`src/rtl/ife_pkg.sv`:
```
// Shared configuration, block record and round-robin helpers for the multicore IFE dispatcher.
// All block/core widths derive from the constants below; resize the dispatcher here.
package ife_pkg;

    localparam int NUM_CORES   = 4;
    localparam int BLOCK_WORDS = 4;
    localparam int ID_W        = 8;
    localparam int FIFO_DEPTH  = 8;

    localparam int BLOCK_BITS  = BLOCK_WORDS * 32;
    localparam int CORE_IDX_W  = $clog2(NUM_CORES);
    localparam int CNT_W       = $clog2(NUM_CORES + 1);

    typedef logic [CORE_IDX_W-1:0] core_idx_t;

    typedef struct packed {
        logic [ID_W-1:0]       id;
        logic                  serial;
        logic [BLOCK_BITS-1:0] data;
    } block_t;

    typedef struct packed {
        logic      valid;
        core_idx_t idx;
    } grant_t;

    function automatic core_idx_t core_inc(input core_idx_t p);
        return (p == core_idx_t'(NUM_CORES - 1)) ? '0 : p + 1'b1;
    endfunction

    // First set bit of free_mask at or after ptr, wrapping at NUM_CORES (need not be a power of two).
    function automatic grant_t rr_pick(input logic [NUM_CORES-1:0] free_mask, input core_idx_t ptr);
        grant_t    g;
        int        idx;
        core_idx_t idx_c;
        g = '0;
        for (int k = 0; k < NUM_CORES; k++) begin
            idx = int'(ptr) + k;
            if (idx >= NUM_CORES) idx -= NUM_CORES;
            idx_c = core_idx_t'(idx);
            if (!g.valid && free_mask[idx_c]) begin
                g.valid = 1'b1;
                g.idx   = idx_c;
            end
        end
        return g;
    endfunction

endpackage

```
`src/rtl/ife_multicore_dispatcher_if.sv`:
```
// Block-source, core-array and commit signals of the dispatcher bundled as one interface.
// master = block source / core array side, slave = dispatcher.
interface ife_multicore_dispatcher_if;
    import ife_pkg::*;

    logic                  in_valid;
    logic                  in_ready;
    logic [ID_W-1:0]       in_id;
    logic [BLOCK_BITS-1:0] in_data;
    logic                  in_serial;
    logic [NUM_CORES-1:0]  core_busy;
    logic [NUM_CORES-1:0]  core_done;
    logic [NUM_CORES-1:0]  disp_valid;
    logic [ID_W-1:0]       disp_id;
    logic [BLOCK_BITS-1:0] disp_data;
    logic                  commit_valid;
    logic [ID_W-1:0]       commit_id;
    core_idx_t             commit_core;
    logic [CNT_W-1:0]      inflight_cnt;
    logic                  err_spurious;

    modport master (
        output in_valid, in_id, in_data, in_serial, core_busy, core_done,
        input  in_ready, disp_valid, disp_id, disp_data, commit_valid, commit_id,
               commit_core, inflight_cnt, err_spurious
    );

    modport slave (
        input  in_valid, in_id, in_data, in_serial, core_busy, core_done,
        output in_ready, disp_valid, disp_id, disp_data, commit_valid, commit_id,
               commit_core, inflight_cnt, err_spurious
    );

endinterface

```
`src/rtl/ife_block_fifo.sv`:
```
// Synchronous in-order queue of instruction blocks with full/empty flags.
// Pushes into a full queue and pops from an empty one are ignored.
module ife_block_fifo
    import ife_pkg::*;
#(
    parameter int DEPTH = FIFO_DEPTH
) (
    input  logic   clk,
    input  logic   rst_n,
    input  logic   push_i,
    input  block_t din_i,
    input  logic   pop_i,
    output block_t dout_o,
    output logic   full_o,
    output logic   empty_o
);

    localparam int PTR_W = (DEPTH > 1) ? $clog2(DEPTH) : 1;
    localparam int OCC_W = $clog2(DEPTH + 1);

    block_t           mem_q [DEPTH];
    logic [PTR_W-1:0] rd_q, wr_q;
    logic [OCC_W-1:0] occ_q;
    logic             do_push, do_pop;

    function automatic logic [PTR_W-1:0] ptr_inc(input logic [PTR_W-1:0] p);
        return (p == PTR_W'(DEPTH - 1)) ? '0 : p + 1'b1;
    endfunction

    assign full_o  = (occ_q == OCC_W'(DEPTH));
    assign empty_o = (occ_q == '0);
    assign do_push = push_i && !full_o;
    assign do_pop  = pop_i && !empty_o;
    assign dout_o  = mem_q[rd_q];

    // NOTE: storage has no reset; the pointers and occupancy alone decide which entries are live.
    always_ff @(posedge clk) begin
        if (do_push) mem_q[wr_q] <= din_i;
    end

    // NOTE: state uses <= so every register samples pre-edge values regardless of statement order.
    always_ff @(posedge clk) begin
        if (!rst_n) begin
            rd_q  <= '0;
            wr_q  <= '0;
            occ_q <= '0;
        end else begin
            if (do_push) wr_q <= ptr_inc(wr_q);
            if (do_pop)  rd_q <= ptr_inc(rd_q);
            occ_q <= occ_q + OCC_W'(do_push) - OCC_W'(do_pop);
        end
    end

endmodule

```
`src/rtl/ife_multicore_dispatcher.sv`:
```
// Queues instruction blocks, dispatches them round-robin over NUM_CORES cores with serial barriers,
// and commits completions strictly in dispatch order.
module ife_multicore_dispatcher
    import ife_pkg::*;
(
    input logic                       clk,
    input logic                       rst_n,
    ife_multicore_dispatcher_if.slave bus
);

    block_t fifo_din, fifo_head;
    logic   fifo_full, fifo_empty, fifo_push, fifo_pop;

    logic [NUM_CORES-1:0] inflight_q, inflight_d;
    logic [NUM_CORES-1:0] done_q, done_d, done_set;
    logic [NUM_CORES-1:0] core_free;
    core_idx_t            rr_ptr_q, rr_ptr_d;
    logic                 serial_busy_q, serial_busy_d;
    logic [CNT_W-1:0]     inflight_cnt;
    grant_t               grant;
    logic                 commit;
    logic                 spurious;

    // Order queue: one entry per in-flight block, oldest at oq_rd_q.
    core_idx_t        oq_core_q [NUM_CORES];
    logic [ID_W-1:0]  oq_id_q   [NUM_CORES];
    core_idx_t        oq_rd_q, oq_wr_q, head_core;
    logic [CNT_W-1:0] oq_cnt_q;

    logic [NUM_CORES-1:0]  disp_valid_q;
    logic [ID_W-1:0]       disp_id_q;
    logic [BLOCK_BITS-1:0] disp_data_q;
    logic                  commit_valid_q;
    logic [ID_W-1:0]       commit_id_q;
    core_idx_t             commit_core_q;
    logic                  err_spurious_q;

    assign fifo_din     = '{id: bus.in_id, serial: bus.in_serial, data: bus.in_data};
    assign bus.in_ready = rst_n && !fifo_full;
    assign fifo_push    = bus.in_valid && bus.in_ready;
    assign fifo_pop     = grant.valid;

    ife_block_fifo #(.DEPTH(FIFO_DEPTH)) u_fifo (
        .clk     (clk),
        .rst_n   (rst_n),
        .push_i  (fifo_push),
        .din_i   (fifo_din),
        .pop_i   (fifo_pop),
        .dout_o  (fifo_head),
        .full_o  (fifo_full),
        .empty_o (fifo_empty)
    );

    assign core_free    = ~bus.core_busy & ~inflight_q;
    assign inflight_cnt = CNT_W'($countones(inflight_q));
    assign head_core    = oq_core_q[oq_rd_q];

    // A serial block needs an empty machine; while it runs, parallel blocks wait behind it.
    always_comb begin
        grant = '0;
        if (!fifo_empty) begin
            if (fifo_head.serial) begin
                if (inflight_cnt == '0 && core_free[0]) grant = '{valid: 1'b1, idx: '0};
            end else if (!serial_busy_q) begin
                grant = rr_pick(core_free, rr_ptr_q);
            end
        end
    end

    // NOTE: every always_comb output gets a default first, so no path can infer a latch.
    always_comb begin
        done_set      = done_q | (bus.core_done & inflight_q);
        spurious      = |(bus.core_done & ~inflight_q);
        commit        = (oq_cnt_q != '0) && done_set[head_core];
        inflight_d    = inflight_q;
        done_d        = done_set;
        serial_busy_d = serial_busy_q;
        rr_ptr_d      = rr_ptr_q;
        if (commit) begin
            inflight_d[head_core] = 1'b0;
            done_d[head_core]     = 1'b0;
            serial_busy_d         = 1'b0;
        end
        if (grant.valid) begin
            inflight_d[grant.idx] = 1'b1;
            if (fifo_head.serial) serial_busy_d = 1'b1;
            else                  rr_ptr_d      = core_inc(grant.idx);
        end
    end

    always_ff @(posedge clk) begin
        if (grant.valid) begin
            oq_core_q[oq_wr_q] <= grant.idx;
            oq_id_q[oq_wr_q]   <= fifo_head.id;
        end
    end

    always_ff @(posedge clk) begin
        if (!rst_n) begin
            inflight_q     <= '0;
            done_q         <= '0;
            rr_ptr_q       <= '0;
            serial_busy_q  <= 1'b0;
            oq_rd_q        <= '0;
            oq_wr_q        <= '0;
            oq_cnt_q       <= '0;
            disp_valid_q   <= '0;
            disp_id_q      <= '0;
            disp_data_q    <= '0;
            commit_valid_q <= 1'b0;
            commit_id_q    <= '0;
            commit_core_q  <= '0;
            err_spurious_q <= 1'b0;
        end else begin
            inflight_q     <= inflight_d;
            done_q         <= done_d;
            rr_ptr_q       <= rr_ptr_d;
            serial_busy_q  <= serial_busy_d;
            err_spurious_q <= err_spurious_q | spurious;
            oq_cnt_q       <= oq_cnt_q + CNT_W'(grant.valid) - CNT_W'(commit);
            if (grant.valid) oq_wr_q <= core_inc(oq_wr_q);
            if (commit)      oq_rd_q <= core_inc(oq_rd_q);

            disp_valid_q <= grant.valid ? (NUM_CORES'(1) << grant.idx) : '0;
            if (grant.valid) begin
                disp_id_q   <= fifo_head.id;
                disp_data_q <= fifo_head.data;
            end

            commit_valid_q <= commit;
            if (commit) begin
                commit_id_q   <= oq_id_q[oq_rd_q];
                commit_core_q <= head_core;
            end
        end
    end

    assign bus.disp_valid   = disp_valid_q;
    assign bus.disp_id      = disp_id_q;
    assign bus.disp_data    = disp_data_q;
    assign bus.commit_valid = commit_valid_q;
    assign bus.commit_id    = commit_id_q;
    assign bus.commit_core  = commit_core_q;
    assign bus.inflight_cnt = inflight_cnt;
    assign bus.err_spurious = err_spurious_q;

endmodule

```
`src/flat_wrapper.sv`:
```
// flat-port wrapper written by rule: the top's interface ports become plain ports
module ife_multicore_dispatcher_flat import ife_pkg::*;
  (clk, rst_n, bus_in_valid, bus_in_id, bus_in_data, bus_in_serial, bus_core_busy, bus_core_done, bus_in_ready, bus_disp_valid, bus_disp_id, bus_disp_data, bus_commit_valid, bus_commit_id, bus_commit_core, bus_inflight_cnt, bus_err_spurious);
  ife_multicore_dispatcher_if bus_i ();
  input logic clk;
  input logic rst_n;
  input wire logic [$bits(bus_i.in_valid)-1:0] bus_in_valid;
  input wire logic [$bits(bus_i.in_id)-1:0] bus_in_id;
  input wire logic [$bits(bus_i.in_data)-1:0] bus_in_data;
  input wire logic [$bits(bus_i.in_serial)-1:0] bus_in_serial;
  input wire logic [$bits(bus_i.core_busy)-1:0] bus_core_busy;
  input wire logic [$bits(bus_i.core_done)-1:0] bus_core_done;
  output wire logic [$bits(bus_i.in_ready)-1:0] bus_in_ready;
  output wire logic [$bits(bus_i.disp_valid)-1:0] bus_disp_valid;
  output wire logic [$bits(bus_i.disp_id)-1:0] bus_disp_id;
  output wire logic [$bits(bus_i.disp_data)-1:0] bus_disp_data;
  output wire logic [$bits(bus_i.commit_valid)-1:0] bus_commit_valid;
  output wire logic [$bits(bus_i.commit_id)-1:0] bus_commit_id;
  output wire logic [$bits(bus_i.commit_core)-1:0] bus_commit_core;
  output wire logic [$bits(bus_i.inflight_cnt)-1:0] bus_inflight_cnt;
  output wire logic [$bits(bus_i.err_spurious)-1:0] bus_err_spurious;
  assign bus_i.in_valid = bus_in_valid;
  assign bus_i.in_id = bus_in_id;
  assign bus_i.in_data = bus_in_data;
  assign bus_i.in_serial = bus_in_serial;
  assign bus_i.core_busy = bus_core_busy;
  assign bus_i.core_done = bus_core_done;
  assign bus_in_ready = bus_i.in_ready;
  assign bus_disp_valid = bus_i.disp_valid;
  assign bus_disp_id = bus_i.disp_id;
  assign bus_disp_data = bus_i.disp_data;
  assign bus_commit_valid = bus_i.commit_valid;
  assign bus_commit_id = bus_i.commit_id;
  assign bus_commit_core = bus_i.commit_core;
  assign bus_inflight_cnt = bus_i.inflight_cnt;
  assign bus_err_spurious = bus_i.err_spurious;
  ife_multicore_dispatcher u_core (.clk(clk), .rst_n(rst_n), .bus(bus_i));
endmodule
```
`config.mk`:
```
export PLATFORM = asap7
export DESIGN_NAME = ife_multicore_dispatcher_flat
export DESIGN_NICKNAME = d
export VERILOG_FILES = /design/src/rtl/ife_pkg.sv /design/src/rtl/ife_multicore_dispatcher_if.sv /design/src/rtl/ife_block_fifo.sv /design/src/rtl/ife_multicore_dispatcher.sv /design/src/flat_wrapper.sv
export SDC_FILE = /design/constraint.sdc
export NUM_CORES = 1
export LEC_CHECK = 0
export ABC_AREA = 0
export BUFFER_PORTS_ARGS = -buffer_cell BUFx2_ASAP7_75t_R
export CORE_AREA = 1.5 1.5 43.9 52.6
export CORNER = TC
export CTS_BUF_LIST = BUFx4_ASAP7_75t_R BUFx8_ASAP7_75t_R
export DETAILED_ROUTE_END_ITERATION = 10
export DIE_AREA = 0 0 45.4 54.1
export HOLD_SLACK_MARGIN = 15.0
export PLACE_DENSITY = 0.62
export SLEW_MARGIN = 20
export SYNTH_ARGS = -nofsm -noshare
export SYNTH_HDL_FRONTEND = slang
export SYNTH_HIERARCHICAL = 1
export SYNTH_MINIMUM_KEEP_SIZE = 0
export SYNTH_SLANG_ARGS = --single-unit
```
`constraint.sdc`:
```
# times in ps, capacitances in fF
create_clock -name clk -period 870 [get_ports clk]
set_clock_uncertainty 20 [all_clocks]
set_input_delay 130.5 -clock clk [delete_from_list [all_inputs] [get_ports clk]]
set_output_delay 130.5 -clock clk [all_outputs]
set_load 2 [all_outputs]
```
== Yosys cells after proc, flatten, opt, wreduce, memory -nomap -nowiden ==
Memories as Yosys holds them, arrays and structs flattened. A register that Yosys moved wholly into a read port is not among the register bits.
Index checks and enable logic that the tools add are counted.

* Add/sub/neg operators: 19
* Magnitude comparators: 12
* Eq/ne operators: 6
* Shifts and indexed selects: 1
* Mux-type cells: 66
* Bitwise gates (word level): 12
* Reductions and logical operators: 23

{| class="wikitable"
|+ Operators by type and width
! kind !! count
|-
| $mux W3 || 21
|-
| $mux W2 || 21
|-
| $and A4 B4 Y4 || 5
|-
| $lt A2 B3 Y1 const B || 6
|-
| $mux W1 || 14
|-
| $mux W4 || 3
|-
| $not A4 Y4 || 3
|-
| $logic_and A1 B1 Y1 || 11
|-
| $bmux W1 S2 || 5
|-
| $ge A3 B3 Y1 const B || 3
|-
| $or A4 B4 Y4 || 2
|-
| $sub A2 B1 Y2 const B || 4
|-
| $add A2 B1 Y2 const B || 3
|-
| $add A2 B2 Y3 const B || 2
|-
| $add A3 B1 Y3 const B || 2
|-
| $eq A2 B2 Y1 const B || 3
|-
| $eq A3 B3 Y1 const B || 2
|-
| $logic_not A1 Y1 || 6
|-
| $add A1 B1 Y2 || 2
|-
| $add A4 B1 Y4 || 1
|-
| $demux W1 S2 || 2
|-
| $eq A4 B4 Y1 const B || 1
|-
| $ge A2 B1 Y1 const B || 2
|-
| $logic_not A4 Y1 || 1
|-
| 13 further kinds || 14
|}

* Register bits after elaboration: 172
* Memory bits (writable): 1,136
* Output and inout bits: 156
* Word-level logic and storage cells: 158
* Memories kept: 3

{| class="wikitable"
|+ Memories
! memory !! words !! width !! read ports !! clocked after memory_dff !! write ports !! line !! RTL
|-
| u_core.u_fifo.mem_q || 8 || 137 || 1 || 1 || 1 || ife_block_fifo.sv:21 || <nowiki>block_t mem_q [DEPTH];</nowiki>
|-
| u_core.oq_id_q || 4 || 8 || 1 || 1 || 1 || ife_multicore_dispatcher.sv:26 || <nowiki>logic [ID_W-1:0] oq_id_q [NUM_CORES];</nowiki>
|-
| u_core.oq_core_q || 4 || 2 || 1 || 1 || 1 || ife_multicore_dispatcher.sv:25 || <nowiki>core_idx_t oq_core_q [NUM_CORES];</nowiki>
|}

== Logic depth before layout (Yosys ltp) ==
Gate-level depths: netlist of the first run.

* Word-level depth: 35
* Gate-level depth with buffers: 20
* Depth with buffers taken out: 14

== By module ==
The synthesis of the first run kept the hierarchy.

{| class="wikitable"
|+ Modules (own cells, without submodules)
! module !! times used !! cells each !! area each (µm²)
|-
| ife_block_fifo || 1 || 6,418 || 766.850
|-
| ife_multicore_dispatcher || 1 || 1,034 || 134.180
|}

== Least setup slack after synthesis of the first run ==
No wires, ideal clock.

* Path kind: reg-to-reg
* From: reg with a tool-made name
* To: reg u_core.u_fifo.occ_q[2]
* Library setup time: 17.3 ps
* Arrival: 589.3 ps
* Required time: 832.7 ps
* Path slack: 243.4 ps
* Stages on the path, launching flop included: 21
* Path buffers: 6
* Path through: DFFHQNx1 > BUFx2 > BUFx3 > BUFx2 > NAND2x1 > OA211x2 > OR3x1 > OA21x2 > OR3x1 > AO21x1 > BUFx3 > AND2x2 > INVx1 > BUFx2 > BUFx2 > XOR2x2 > NAND2x1 > FAx1 > XNOR2x2 > XNOR2x2 > AND2x2

{| class="wikitable"
|+ RTL lines
! what !! line !! RTL
|-
| to (signal assigned) || ife_block_fifo.sv:50 || <nowiki>occ_q <= occ_q + OCC_W'(do_push) - OCC_W'(do_pop);</nowiki>
|-
| to (decl) || ife_block_fifo.sv:23 || <nowiki>logic [OCC_W-1:0] occ_q;</nowiki>
|}

==> results of run 1 <==
[timing repair]
action | in CTS | in global routing
hold endpoints to repair | 58 | 0
endpoints found under the setup margin | 0 | 0
hold buffers | 29 | 0
[power by group]
part | switching [mW] | total [mW] | internal (mW)
Sequential | 0.154 | 2.48 | 2.33
Clock | 0.663 | 1.58 | 0.919
Combinational | 1.00 | 2.00 | 0.990
[state kept, by name, indices dropped and copies added, names as in the netlist, 2 cells and up, named ones only]
| signal | count |
|---|---|
| u_core/u_fifo/mem_q | 1096 |
| u_core/bus.disp_data | 128 |
| u_core/oq_id_q | 32 |
| u_core/bus.commit_id | 8 |
| u_core/bus.disp_id | 8 |
| u_core/oq_core_q | 8 |
| u_core/bus.disp_valid | 4 |
| u_core/done_q | 4 |
| u_core/inflight_q | 4 |
| u_core/u_fifo/occ_q | 4 |
| u_core/oq_cnt_q | 3 |
| u_core/u_fifo/rd_q | 3 |
| u_core/u_fifo/wr_q | 3 |
| u_core/bus.commit_core | 2 |
| u_core/oq_rd_q | 2 |
| u_core/oq_wr_q | 2 |
| u_core/rr_ptr_q | 2 |
[final cells by class]
type,count,area share
Inverter,1158,0.0537
Tap cell,471,0.0145
Clock inverter,22,0.00205
Sequential cell,1321,0.407
Clock buffer,261,0.0441
Multi-Input combinational cell,4308,0.435
Timing Repair Buffer,421,0.0436
[worst min path at each step]
stage,end,cells past startpoint
3_3_place_gp,u_core/u_fifo/mem_q[1][14],2
6_report,u_core/u_fifo/mem_q[0][39],2
2_1_floorplan,u_core/oq_core_q[0][0],2
4_1_cts,u_core/u_fifo/mem_q[7][15],2
5_1_grt,u_core/u_fifo/mem_q[0][37],2
3_5_place_dp,u_core/u_fifo/mem_q[1][31],2
[critical path, delay by kind of cell (launching register included)]
kind            cells  cell delay (ps)
compound gates      4              187
buf+inv             3              142
flops               1               83
simple gates        1               32
[layer usage]
| layer | vias to the layer above | part of all wire |
|---|---|---|
| M1 | 24800 | - |
| M2 | 35600 | 0.39 |
| M3 | 3803 | 0.48 |
| M4 | 468 | 0.10 |
| M5 | 0 | 0.027 |
| M6 | 0 | 0 |
| M7 | - | 0 |
[placed cells by master, fill, tap and decap left out, drive strengths merged]
cell type / n
AO21: 1384
DFFHQN: 1321
INV: 1179
BUF: 682
OA211: 574
NAND2: 468
AND3: 438
NOR2: 421
OA21: 328
OR3: 150
OR4: 146
AND4: 145
AOI21: 141
AND2: 32
OAI21: 14
AO211: 10
OR2: 10
AO221: 9
AOI211: 6
AO32: 5
XNOR2: 5
AND5: 4
NAND3: 4
XOR2: 3
FA: 3
AOI22: 2
OR5: 2
CKINVDC: 1
NOR3: 1
AOI221: 1
OA33: 1
AO222: 1
[kinds of logic (layout without fill, tap and decap cells)]
group                      count (synthesis)  count (layout)  share of synthesized area
and+or+nand+nor                         1821            1821                      0.183
xor gates and xnor gates                   8               8                    0.00142
buffers and inverters                   1823            1862                      0.115
DFF                                     1321            1321                      0.428
adders and majority gates                  3               3                   0.000680
AOI/OAI and AO/OA                       2476            2476                      0.273
==> results.yml, run 1 <==
status:
  outcome: "finished with violations"
  failed_checks: "max-slew violations"
clock_network:
  clockBufferDepth: 3
  root_buffer: "BUFx8"
  cts_setup_buffers: 0
  cts_resized: 0
  path_clk_slew_ps: 15
  clkSinkCount: 1321
  numCtsBuffers: 159
  clk_latency_ps: 114
  cts_tree: "done"
  cts_max_level: 4
synthesis:
  synth_nets: 7603
  ys.warnings.count: 34
  syn_area_sq_um: 901
  syn_inst: 7452
  yosysTopAreaCell: "DFFHQNx1"
  synth-seq-cells: 1321
  ys_seq_area_frac: 0.428
  yosysMostFrequentCell: "AO21x1"
  ys_async_sr_fraction: 0
  avgSynthCellArea_sq_um: 0.121
  synth_ff_type: "DFFHQNx1"
  synth_common_cells: "AO21x1 (1370), DFFHQNx1 (1321), INVx1 (1156)"
  yosysTopAreaCellShare: 0.428
  synth.distinct_cells: 42
  synth_area_leaders: "DFFHQNx1 (43%), AO21x1 (13%), OA211x2 (7.4%)"
detailed_routing:
  dr_wl_m3_mm: 11.1
  drt.antenna.violating_nets: 0
  vias: 64700
  drt_pre_antenna_iters: 4
  wl_m2_mm: 9.15
  routed_via_density: 8.12
  drt_iter0_markers: 1612
  wl_m4_mm: 2.34
  avgRoutedWirePerCell_um: 2.92
  wl_mm: 23.2
  route.detailed.drc: 0
global_route:
  first_global_vias: 57500
  grt_max_degree: 180
  grt_use_m3: 0.222
  grtUsageTotal: 0.109
  grt_overflow: 0
  m4_usage: 0.0286
  use_m2: 0.257
  busiest_layer: "M2"
  grt_pass1_wl_mm: 33.7
timing:
  drv_slew: 326
  tightest_slew_ps: 461
  setup_ws_ps: 223
  fmax_mhz: 1550
  hold_ws_ps: 30.0
  rsz0062_at_grt: "false"
  timing.final.hold_violations: 0
  finalCriticalPeriod_ps: 647
  setup_tns_ps: 0
  min_period_over_period: 0.743
  setup_viol: 0
  max-slew-margin-rel: -0.439
cells_and_area:
  nets: 7520
  area.growth.synth_to_final_pct: 5.14
  final_cell_area_sq_um: 947
  multiInputGateArea_sq_um: 412
  finalNonFillerCells: 7962
  fillers: 10800
  fin_util: 0.441
  antenna_cells: 0
  regArea_sq_um: 385
  drive_gt1_frac: 0.227
setup_path:
  r2r_setup_slack_ps: 223
  r2r_cells: 8
  required_ps: 952
  path_class: "reg2reg"
  startpoint_type: "flop"
  cpPeakStageDelay_ps: 104
  worstPathArrival_ps: 729
  slowest_stage: "OA211x2"
  endpoint_kind: "flop"
  cp_max_fo: 119
  path_cells: "BUFx10 -> BUFx6f -> BUFx6f -> OA211x2 -> OR3x1 -> OA21x2 -> AO21x1 -> OA211x2"
  cp-endpoint: "u_core/bus.disp_data[50]"
  reg2reg_to: "u_core/bus.disp_data[50]"
die:
  die_x_um: 45.4
  initial_core_util: 0.419
  pin_count: 304
  dieArea_sq_um: 2460
  core-area_sq_um: 2150
  die-height_um: 54.1
  fp-row-count: 188
pwr:
  peakVddDrop_v: 0.00369
  p_per_area_nw_per_um2: 6400
  total_power_mw: 6.06
  leakagePower_nw: 906
placed_design:
  post-place-ws_ps: 246
  numPlacedInstances: 7636
  place.port_buffers: 303
  routabilityCongestion: 0.551
  placed_area_sq_um: 896
  dp_hpwl_mm: 12.6
hold_path:
  min_path_type: "in2reg"
  worstHoldStart: "bus_in_data[39]"
run:
  maxCapViolCount: 0
No activity file was read; power rests on OpenSTA's default activity.
==> run 2, diff against run 1 <==
--- a/config.mk
+++ b/config.mk
@@ -5,13 +5,13 @@
 export SDC_FILE = /design/constraint.sdc
 export NUM_CORES = 1
 export LEC_CHECK = 0
-export ABC_AREA = 0
+export ABC_AREA = 1
 export BUFFER_PORTS_ARGS = -buffer_cell BUFx2_ASAP7_75t_R
-export CORE_AREA = 1.5 1.5 43.9 52.6
+export CORE_AREA = 1.5 1.5 43.5 52.1
 export CORNER = TC
 export CTS_BUF_LIST = BUFx4_ASAP7_75t_R BUFx8_ASAP7_75t_R
 export DETAILED_ROUTE_END_ITERATION = 10
-export DIE_AREA = 0 0 45.4 54.1
+export DIE_AREA = 0 0 45 53.6
 export HOLD_SLACK_MARGIN = 15.0
 export PLACE_DENSITY = 0.62
 export SLEW_MARGIN = 20
==> constraint.sdc (replaced) <==
# times in ps, capacitances in fF
create_clock -name clk -period 670 [get_ports clk]
set_clock_uncertainty 20 [all_clocks]
set_input_delay 100.5 -clock clk [delete_from_list [all_inputs] [get_ports clk]]
set_output_delay 100.5 -clock clk [all_outputs]
set_load 2 [all_outputs]
==> run 2 against run 1 <==
Compared with the run above: the flow now finishes without violations; final area shrank 1.7%; global-route usage shrank 1.4 points; die area shrank 1.8%; register-to-register slack lost 180 ps; clock power grew 18%; first-iteration DRC count shrank 35%; highest routed layer unchanged; utilization grew 0.13 points; sequential power grew 64%; critical endpoint is now u_core/bus.disp_data[16]; final cell count shrank 6.2%; via count shrank 11%; critical path depth grew 1; power grew 56%.
==> results.yml, run 2 <==
detailed_routing:
  wl_mm: 19.6
  wl_m2_mm: 8.23
  dr_wl_m3_mm: 9.44
  routed_via_density: 7.72
  avgRoutedWirePerCell_um: 2.63
  drt_iter0_markers: 1045
  wl_m4_mm: 1.40
  drt_pre_antenna_iters: 5
  route.detailed.drc: 0
  drt.antenna.violating_nets: 0
  vias: 57700
timing:
  setup_viol: 0
  finalCriticalPeriod_ps: 625
  fmax_mhz: 1600
  drv_slew: 0
  setup_tns_ps: 0
  min_period_over_period: 0.934
  rsz0062_at_grt: "false"
  tightest_slew_ps: 285
  max-slew-margin-rel: 0.110
  timing.final.hold_violations: 0
clock_network:
  cts_tree: "done"
  clk_latency_ps: 113
  root_buffer: "BUFx8"
  cts_max_level: 4
  path_clk_slew_ps: 15
  clockBufferDepth: 3
  cts_setup_buffers: 0
  numCtsBuffers: 157
  holdBufCountCts: 284
  clkSinkCount: 1321
  cts_resized: 0
pwr:
  peakVddDrop_v: 0.00669
  p_per_area_nw_per_um2: 10100
  leakagePower_nw: 896
placed_design:
  place.port_buffers: 303
  routabilityCongestion: 0.548
  dp_hpwl_mm: 11.3
die:
  die_x_um: 45
  fp-row-count: 186
  core-area_sq_um: 2110
  die-height_um: 53.6
  initial_core_util: 0.419
  dieArea_sq_um: 2410
  pin_count: 304
setup_path:
  reg2reg_to: "u_core/bus.disp_data[16]"
  r2r_cells: 9
  startpoint_type: "flop"
  cp_max_fo: 73
  path_class: "reg2reg"
  r2r_setup_slack_ps: 45
  endpoint_kind: "flop"
  worstPathArrival_ps: 702
  required_ps: 746
global_route:
  grt_pass1_wl_mm: 29.7
  grt_overflow: 0
  grtUsageTotal: 0.0952
  first_global_vias: 53100
  grt_max_degree: 169
cells_and_area:
  final_cell_mix: "AO21x1 (1962), DFFHQNx1 (1317), OA21x2 (842)"
  largest_register_ffs: 1096
  area.growth.synth_to_final_pct: 5.44
  drive_gt1_frac: 0.295
  nets: 7068
  final_common_cell: "AO21x1"
  fin_util: 0.442
  top_register: "u_core/u_fifo/mem_q"
  fillers: 10300
  antenna_cells: 0
synthesis:
  yosysMostFrequentCell: "AO21x1"
  avgSynthCellArea_sq_um: 0.132
  ys_seq_area_frac: 0.436
  syn_inst: 6711
  synth-seq-cells: 1321
  synth_common_cells: "AO21x1 (1962), DFFHQNx1 (1321), OA21x2 (842)"
  syn_area_sq_um: 884
  ys_async_sr_fraction: 0
  yosysTopAreaCell: "DFFHQNx1"
  synth_nets: 6862
  synth_area_leaders: "DFFHQNx1 (44%), AO21x1 (19%), OA21x2 (9.7%)"
  synth_ff_type: "DFFHQNx1"
  ys.warnings.count: 34
  synth.distinct_cells: 33
  yosysTopAreaCellShare: 0.436
hold_path:
  min_path_cells: 1
  worstHoldStart: "u_core/bus.commit_id[7]"
  holdPathEnd: "u_core/bus.commit_id[7]"
  min_path_type: "reg2reg"
run:
  maxCapViolCount: 0
status:
  outcome: "finished clean"
## run 2: final cells by class
class	instances	area, sq um	area share
Inverter	218	9.91	0.0106
Tap cell	466	13.6	0.0146
Clock buffer	224	35.8	0.0384
Multi-Input combinational cell	4496	423	0.454
Timing Repair Buffer	723	62.0	0.0666
Clock inverter	23	2.48	0.00266
Sequential cell	1321	385	0.414
## run 2: kinds of logic after synthesis
group / share of synthesized area
adder cells (fa/ha/maj): 0.000693
AND/OR/NAND/NOR: 0.170
AO/OA/AOI/OAI: 0.306
flip-flops: 0.436
XOR/XNOR: 0.00163
buffers and inverters: 0.0858
## run 2: worst max-delay path by stage
| stage | startpoint | end | depth (start not counted) |
|---|---|---|---|
| after floorplan | flop | u_core/u_fifo/occ_q[2] | 20 |
| after global placement | flop | u_core/u_fifo/occ_q[2] | 16 |
| after detailed placement | flop | u_core/u_fifo/occ_q[2] | 16 |
| after CTS | flop | u_core/u_fifo/occ_q[2] | 16 |
| after global routing | flop | u_core/bus.disp_data[16] | 9 |
| final | flop | u_core/bus.disp_data[16] | 9 |
## run 2: report_power, final
part           internal [mW]  switching [mW]  total (mW)  leakage, nW
clock network           1.03           0.836        1.86         50.3
registers               3.65           0.418        4.07          291
logic                   1.79            1.73        3.52          555
## run 2: metrics by stage
stage               power, mW  instance area [sq um]  std cells  hold WS [ps]  setup WS (ps)
floorplan                7.20                    884       6711          31.4           75.6
global placement         7.57                    868       6929          33.3           89.4
detailed placement       7.59                    868       6929          33.9           84.8
CTS                      9.45                    927       7460          15.5           85.3
global route             9.77                    932       7471          21.3           39.6
finish                   9.45                    932       7471          34.0           44.5
## run 2: worst max-delay path, stage by stage (launching register included)
cell and delay [ps]:
DFFHQNx3 91, BUFx6f 37, BUFx24 57, BUFx3 70, BUFx3 101, AO21x1 45, AO21x1 23, AO21x1 23
NAND2x1 13, OA21x2 22
## run 2: per-layer routing
| metal | GRT usage | up-vias | share of wire |
|---|---|---|---|
| M4 | 0.0193 | 427 | 0.071 |
| M2 | 0.229 | 32200 | 0.42 |
| M3 | 0.194 | 2441 | 0.48 |
| M7 | 0 | - | 0 |
| M6 | 0 | 0 | 0 |
| M5 | 0.0208 | 0 | 0.028 |
| M1 | - | 22700 | - |
==> run 3, diff against run 2 <==
--- a/config.mk
+++ b/config.mk
@@ -13,7 +13,7 @@
 export DETAILED_ROUTE_END_ITERATION = 10
 export DIE_AREA = 0 0 45 53.6
 export HOLD_SLACK_MARGIN = 15.0
-export PLACE_DENSITY = 0.62
+export PLACE_DENSITY = 0.67
 export SLEW_MARGIN = 20
 export SYNTH_ARGS = -nofsm -noshare
 export SYNTH_HDL_FRONTEND = slang
==> run 3 against run 2 <==
Compared with the run above: final cell count is essentially flat; combinational power hardly changed; global-route usage is 0.057 points higher; utilization is 0.052 points higher; worst hold slack worse by 0.60 ps; sequential power is essentially flat.
==> results.yml, run 3 (same netlist as run 2, synthesis figures left out) <==
setup_path:
  slowest_stage: "BUFx3"
  cpLargestDelayFamily: "buffers and inverters"
  path_cells: "BUFx10 -> BUFx24 -> BUFx3 -> AO21x1 -> AO21x1 -> AO21x1 -> NAND2x1 -> OA21x2"
  worstPathArrival_ps: 674
  startpoint_type: "flop"
  cpMostUsedCell: "AO21x1"
  crit_buf_inv: 3
  cp_max_fo: 85
  endpoint_kind: "flop"
  path_class: "reg2reg"
  cpPeakStageDelay_ps: 115
  required_ps: 744
clock_network:
  numCtsBuffers: 158
  cts_tree: "done"
  cts_setup_buffers: 0
  path_clk_slew_ps: 15
  clockBufferDepth: 3
  clkSinkCount: 1321
  root_buffer: "BUFx8"
  cts_max_level: 4
  clk_latency_ps: 114
die:
  initial_core_util: 0.419
  die_x_um: 45
  core-area_sq_um: 2110
  dieArea_sq_um: 2410
  die-height_um: 53.6
  pin_count: 304
  fp-row-count: 186
timing:
  setup_tns_ps: 0
  max-slew-margin-rel: 0.184
  finalCriticalPeriod_ps: 600
  drv_slew: 0
  rsz0062_at_grt: "false"
  min_period_over_period: 0.895
  fmax_mhz: 1670
  timing.final.hold_violations: 0
  tightest_slew_ps: 261
  setup_viol: 0
pwr:
  total_power_mw: 9.50
  p_per_area_nw_per_um2: 10200
  peakVddDrop_v: 0.00465
  leakagePower_nw: 897
detailed_routing:
  routed_via_density: 7.77
  drt_iter0_markers: 1199
  avgRoutedWirePerCell_um: 2.65
  wl_m4_mm: 1.38
  dr_wl_m3_mm: 9.91
  vias: 58100
  wl_mm: 19.8
  route.detailed.drc: 0
  wl_m2_mm: 7.87
  drt_pre_antenna_iters: 4
  drt.antenna.violating_nets: 0
cells_and_area:
  largest_register_ffs: 1096
  nets: 7047
  top_register: "u_core/u_fifo/mem_q"
  antenna_cells: 0
  final_cell_area_sq_um: 933
  area.growth.synth_to_final_pct: 5.56
  final_cell_mix: "AO21x1 (1962), DFFHQNx1 (1317), OA21x2 (842)"
  final_common_cell: "AO21x1"
  drive_gt1_frac: 0.295
status:
  outcome: "finished clean"
global_route:
  grt_overflow: 0
  grt_pass1_wl_mm: 29.8
  grtUsageTotal: 0.0958
  first_global_vias: 53600
  grt_max_degree: 160
hold_path:
  min_path_type: "reg2reg"
placed_design:
  place.port_buffers: 303
  dp_hpwl_mm: 11.3
  routabilityCongestion: 0.549
  placed_area_sq_um: 869
run:
  maxCapViolCount: 0
run 3: cell count changes in the layout (fill, tap and decap cells not counted), moves of 2 or more:
cell and delta:
BUFx3 -23, INVx2 +8, BUFx8 +7, BUFx10 +4, BUFx2 -4, BUFx4 +4
INVx4 +3, INVx6 -3, BUFx16f +2, BUFx24 -2
run 3: timing repair:
item / in CTS / in global routing
resized for setup: 0 / 0
hold buffers: 280 / 0
endpoints found under the hold margin: 1101 / 0
run 3: final timing paths:
kind                                         startpoint                       end  slack, ps  cells after the start
worst max-delay path                               flop  u_core/bus.disp_data[44]         70                      8
worst min-delay path            u_core/bus.commit_id[7]   u_core/bus.commit_id[7]         33                      1
worst max register to register                     flop  u_core/bus.disp_data[44]         70                      8
worst min register to register  u_core/bus.commit_id[7]   u_core/bus.commit_id[7]         33                      1
run 3: layer usage:
| metal | track usage | part of all wire |
|---|---|---|
| M6 | 0 | 0.00015 |
| M7 | 0 | 0 |
| M4 | 0.0182 | 0.070 |
| M5 | 0.0225 | 0.031 |
| M3 | 0.203 | 0.50 |
| M2 | 0.220 | 0.40 |
run 3: area by class of cell:
type / count / area, sq um
sequential: 1321 / 385
tap: 466 / 13.6
fill: 10100 / 1170
clock buffer: 235 / 37.4
timing repair buffer: 701 / 60.4
clock inverter: 33 / 3.53
inverter: 218 / 9.91
multi-input combinational: 4496 / 423
run 3: power breakdown:
| group | internal (mW) | switching (mW) | total, mW |
|---|---|---|---|
| combinational | 1.77 | 1.73 | 3.49 |
| clock | 1.08 | 0.853 | 1.93 |
| sequential | 3.65 | 0.425 | 4.07 |
run 3: metrics by stage:
step	cells	util	hold WS (ps)	setup slack [ps]
final	7470	0.443	33.4	70.1
after global routing	7470	0.443	20.2	54.7
after CTS	7463	0.441	16.7	77.4
after detailed placement	6915	0.412	33.4	83.9
after global placement	6912	0.412	33.1	80.0
after floorplan	6711	-	31.4	75.6
run 3: worst register-to-register path, delay by kind of cell, from the launching register on:
kind / cells / stage delay (ps)
buf+inv: 3 / 296
compound gates: 4 / 145
flops: 1 / 109
simple gates: 1 / 13
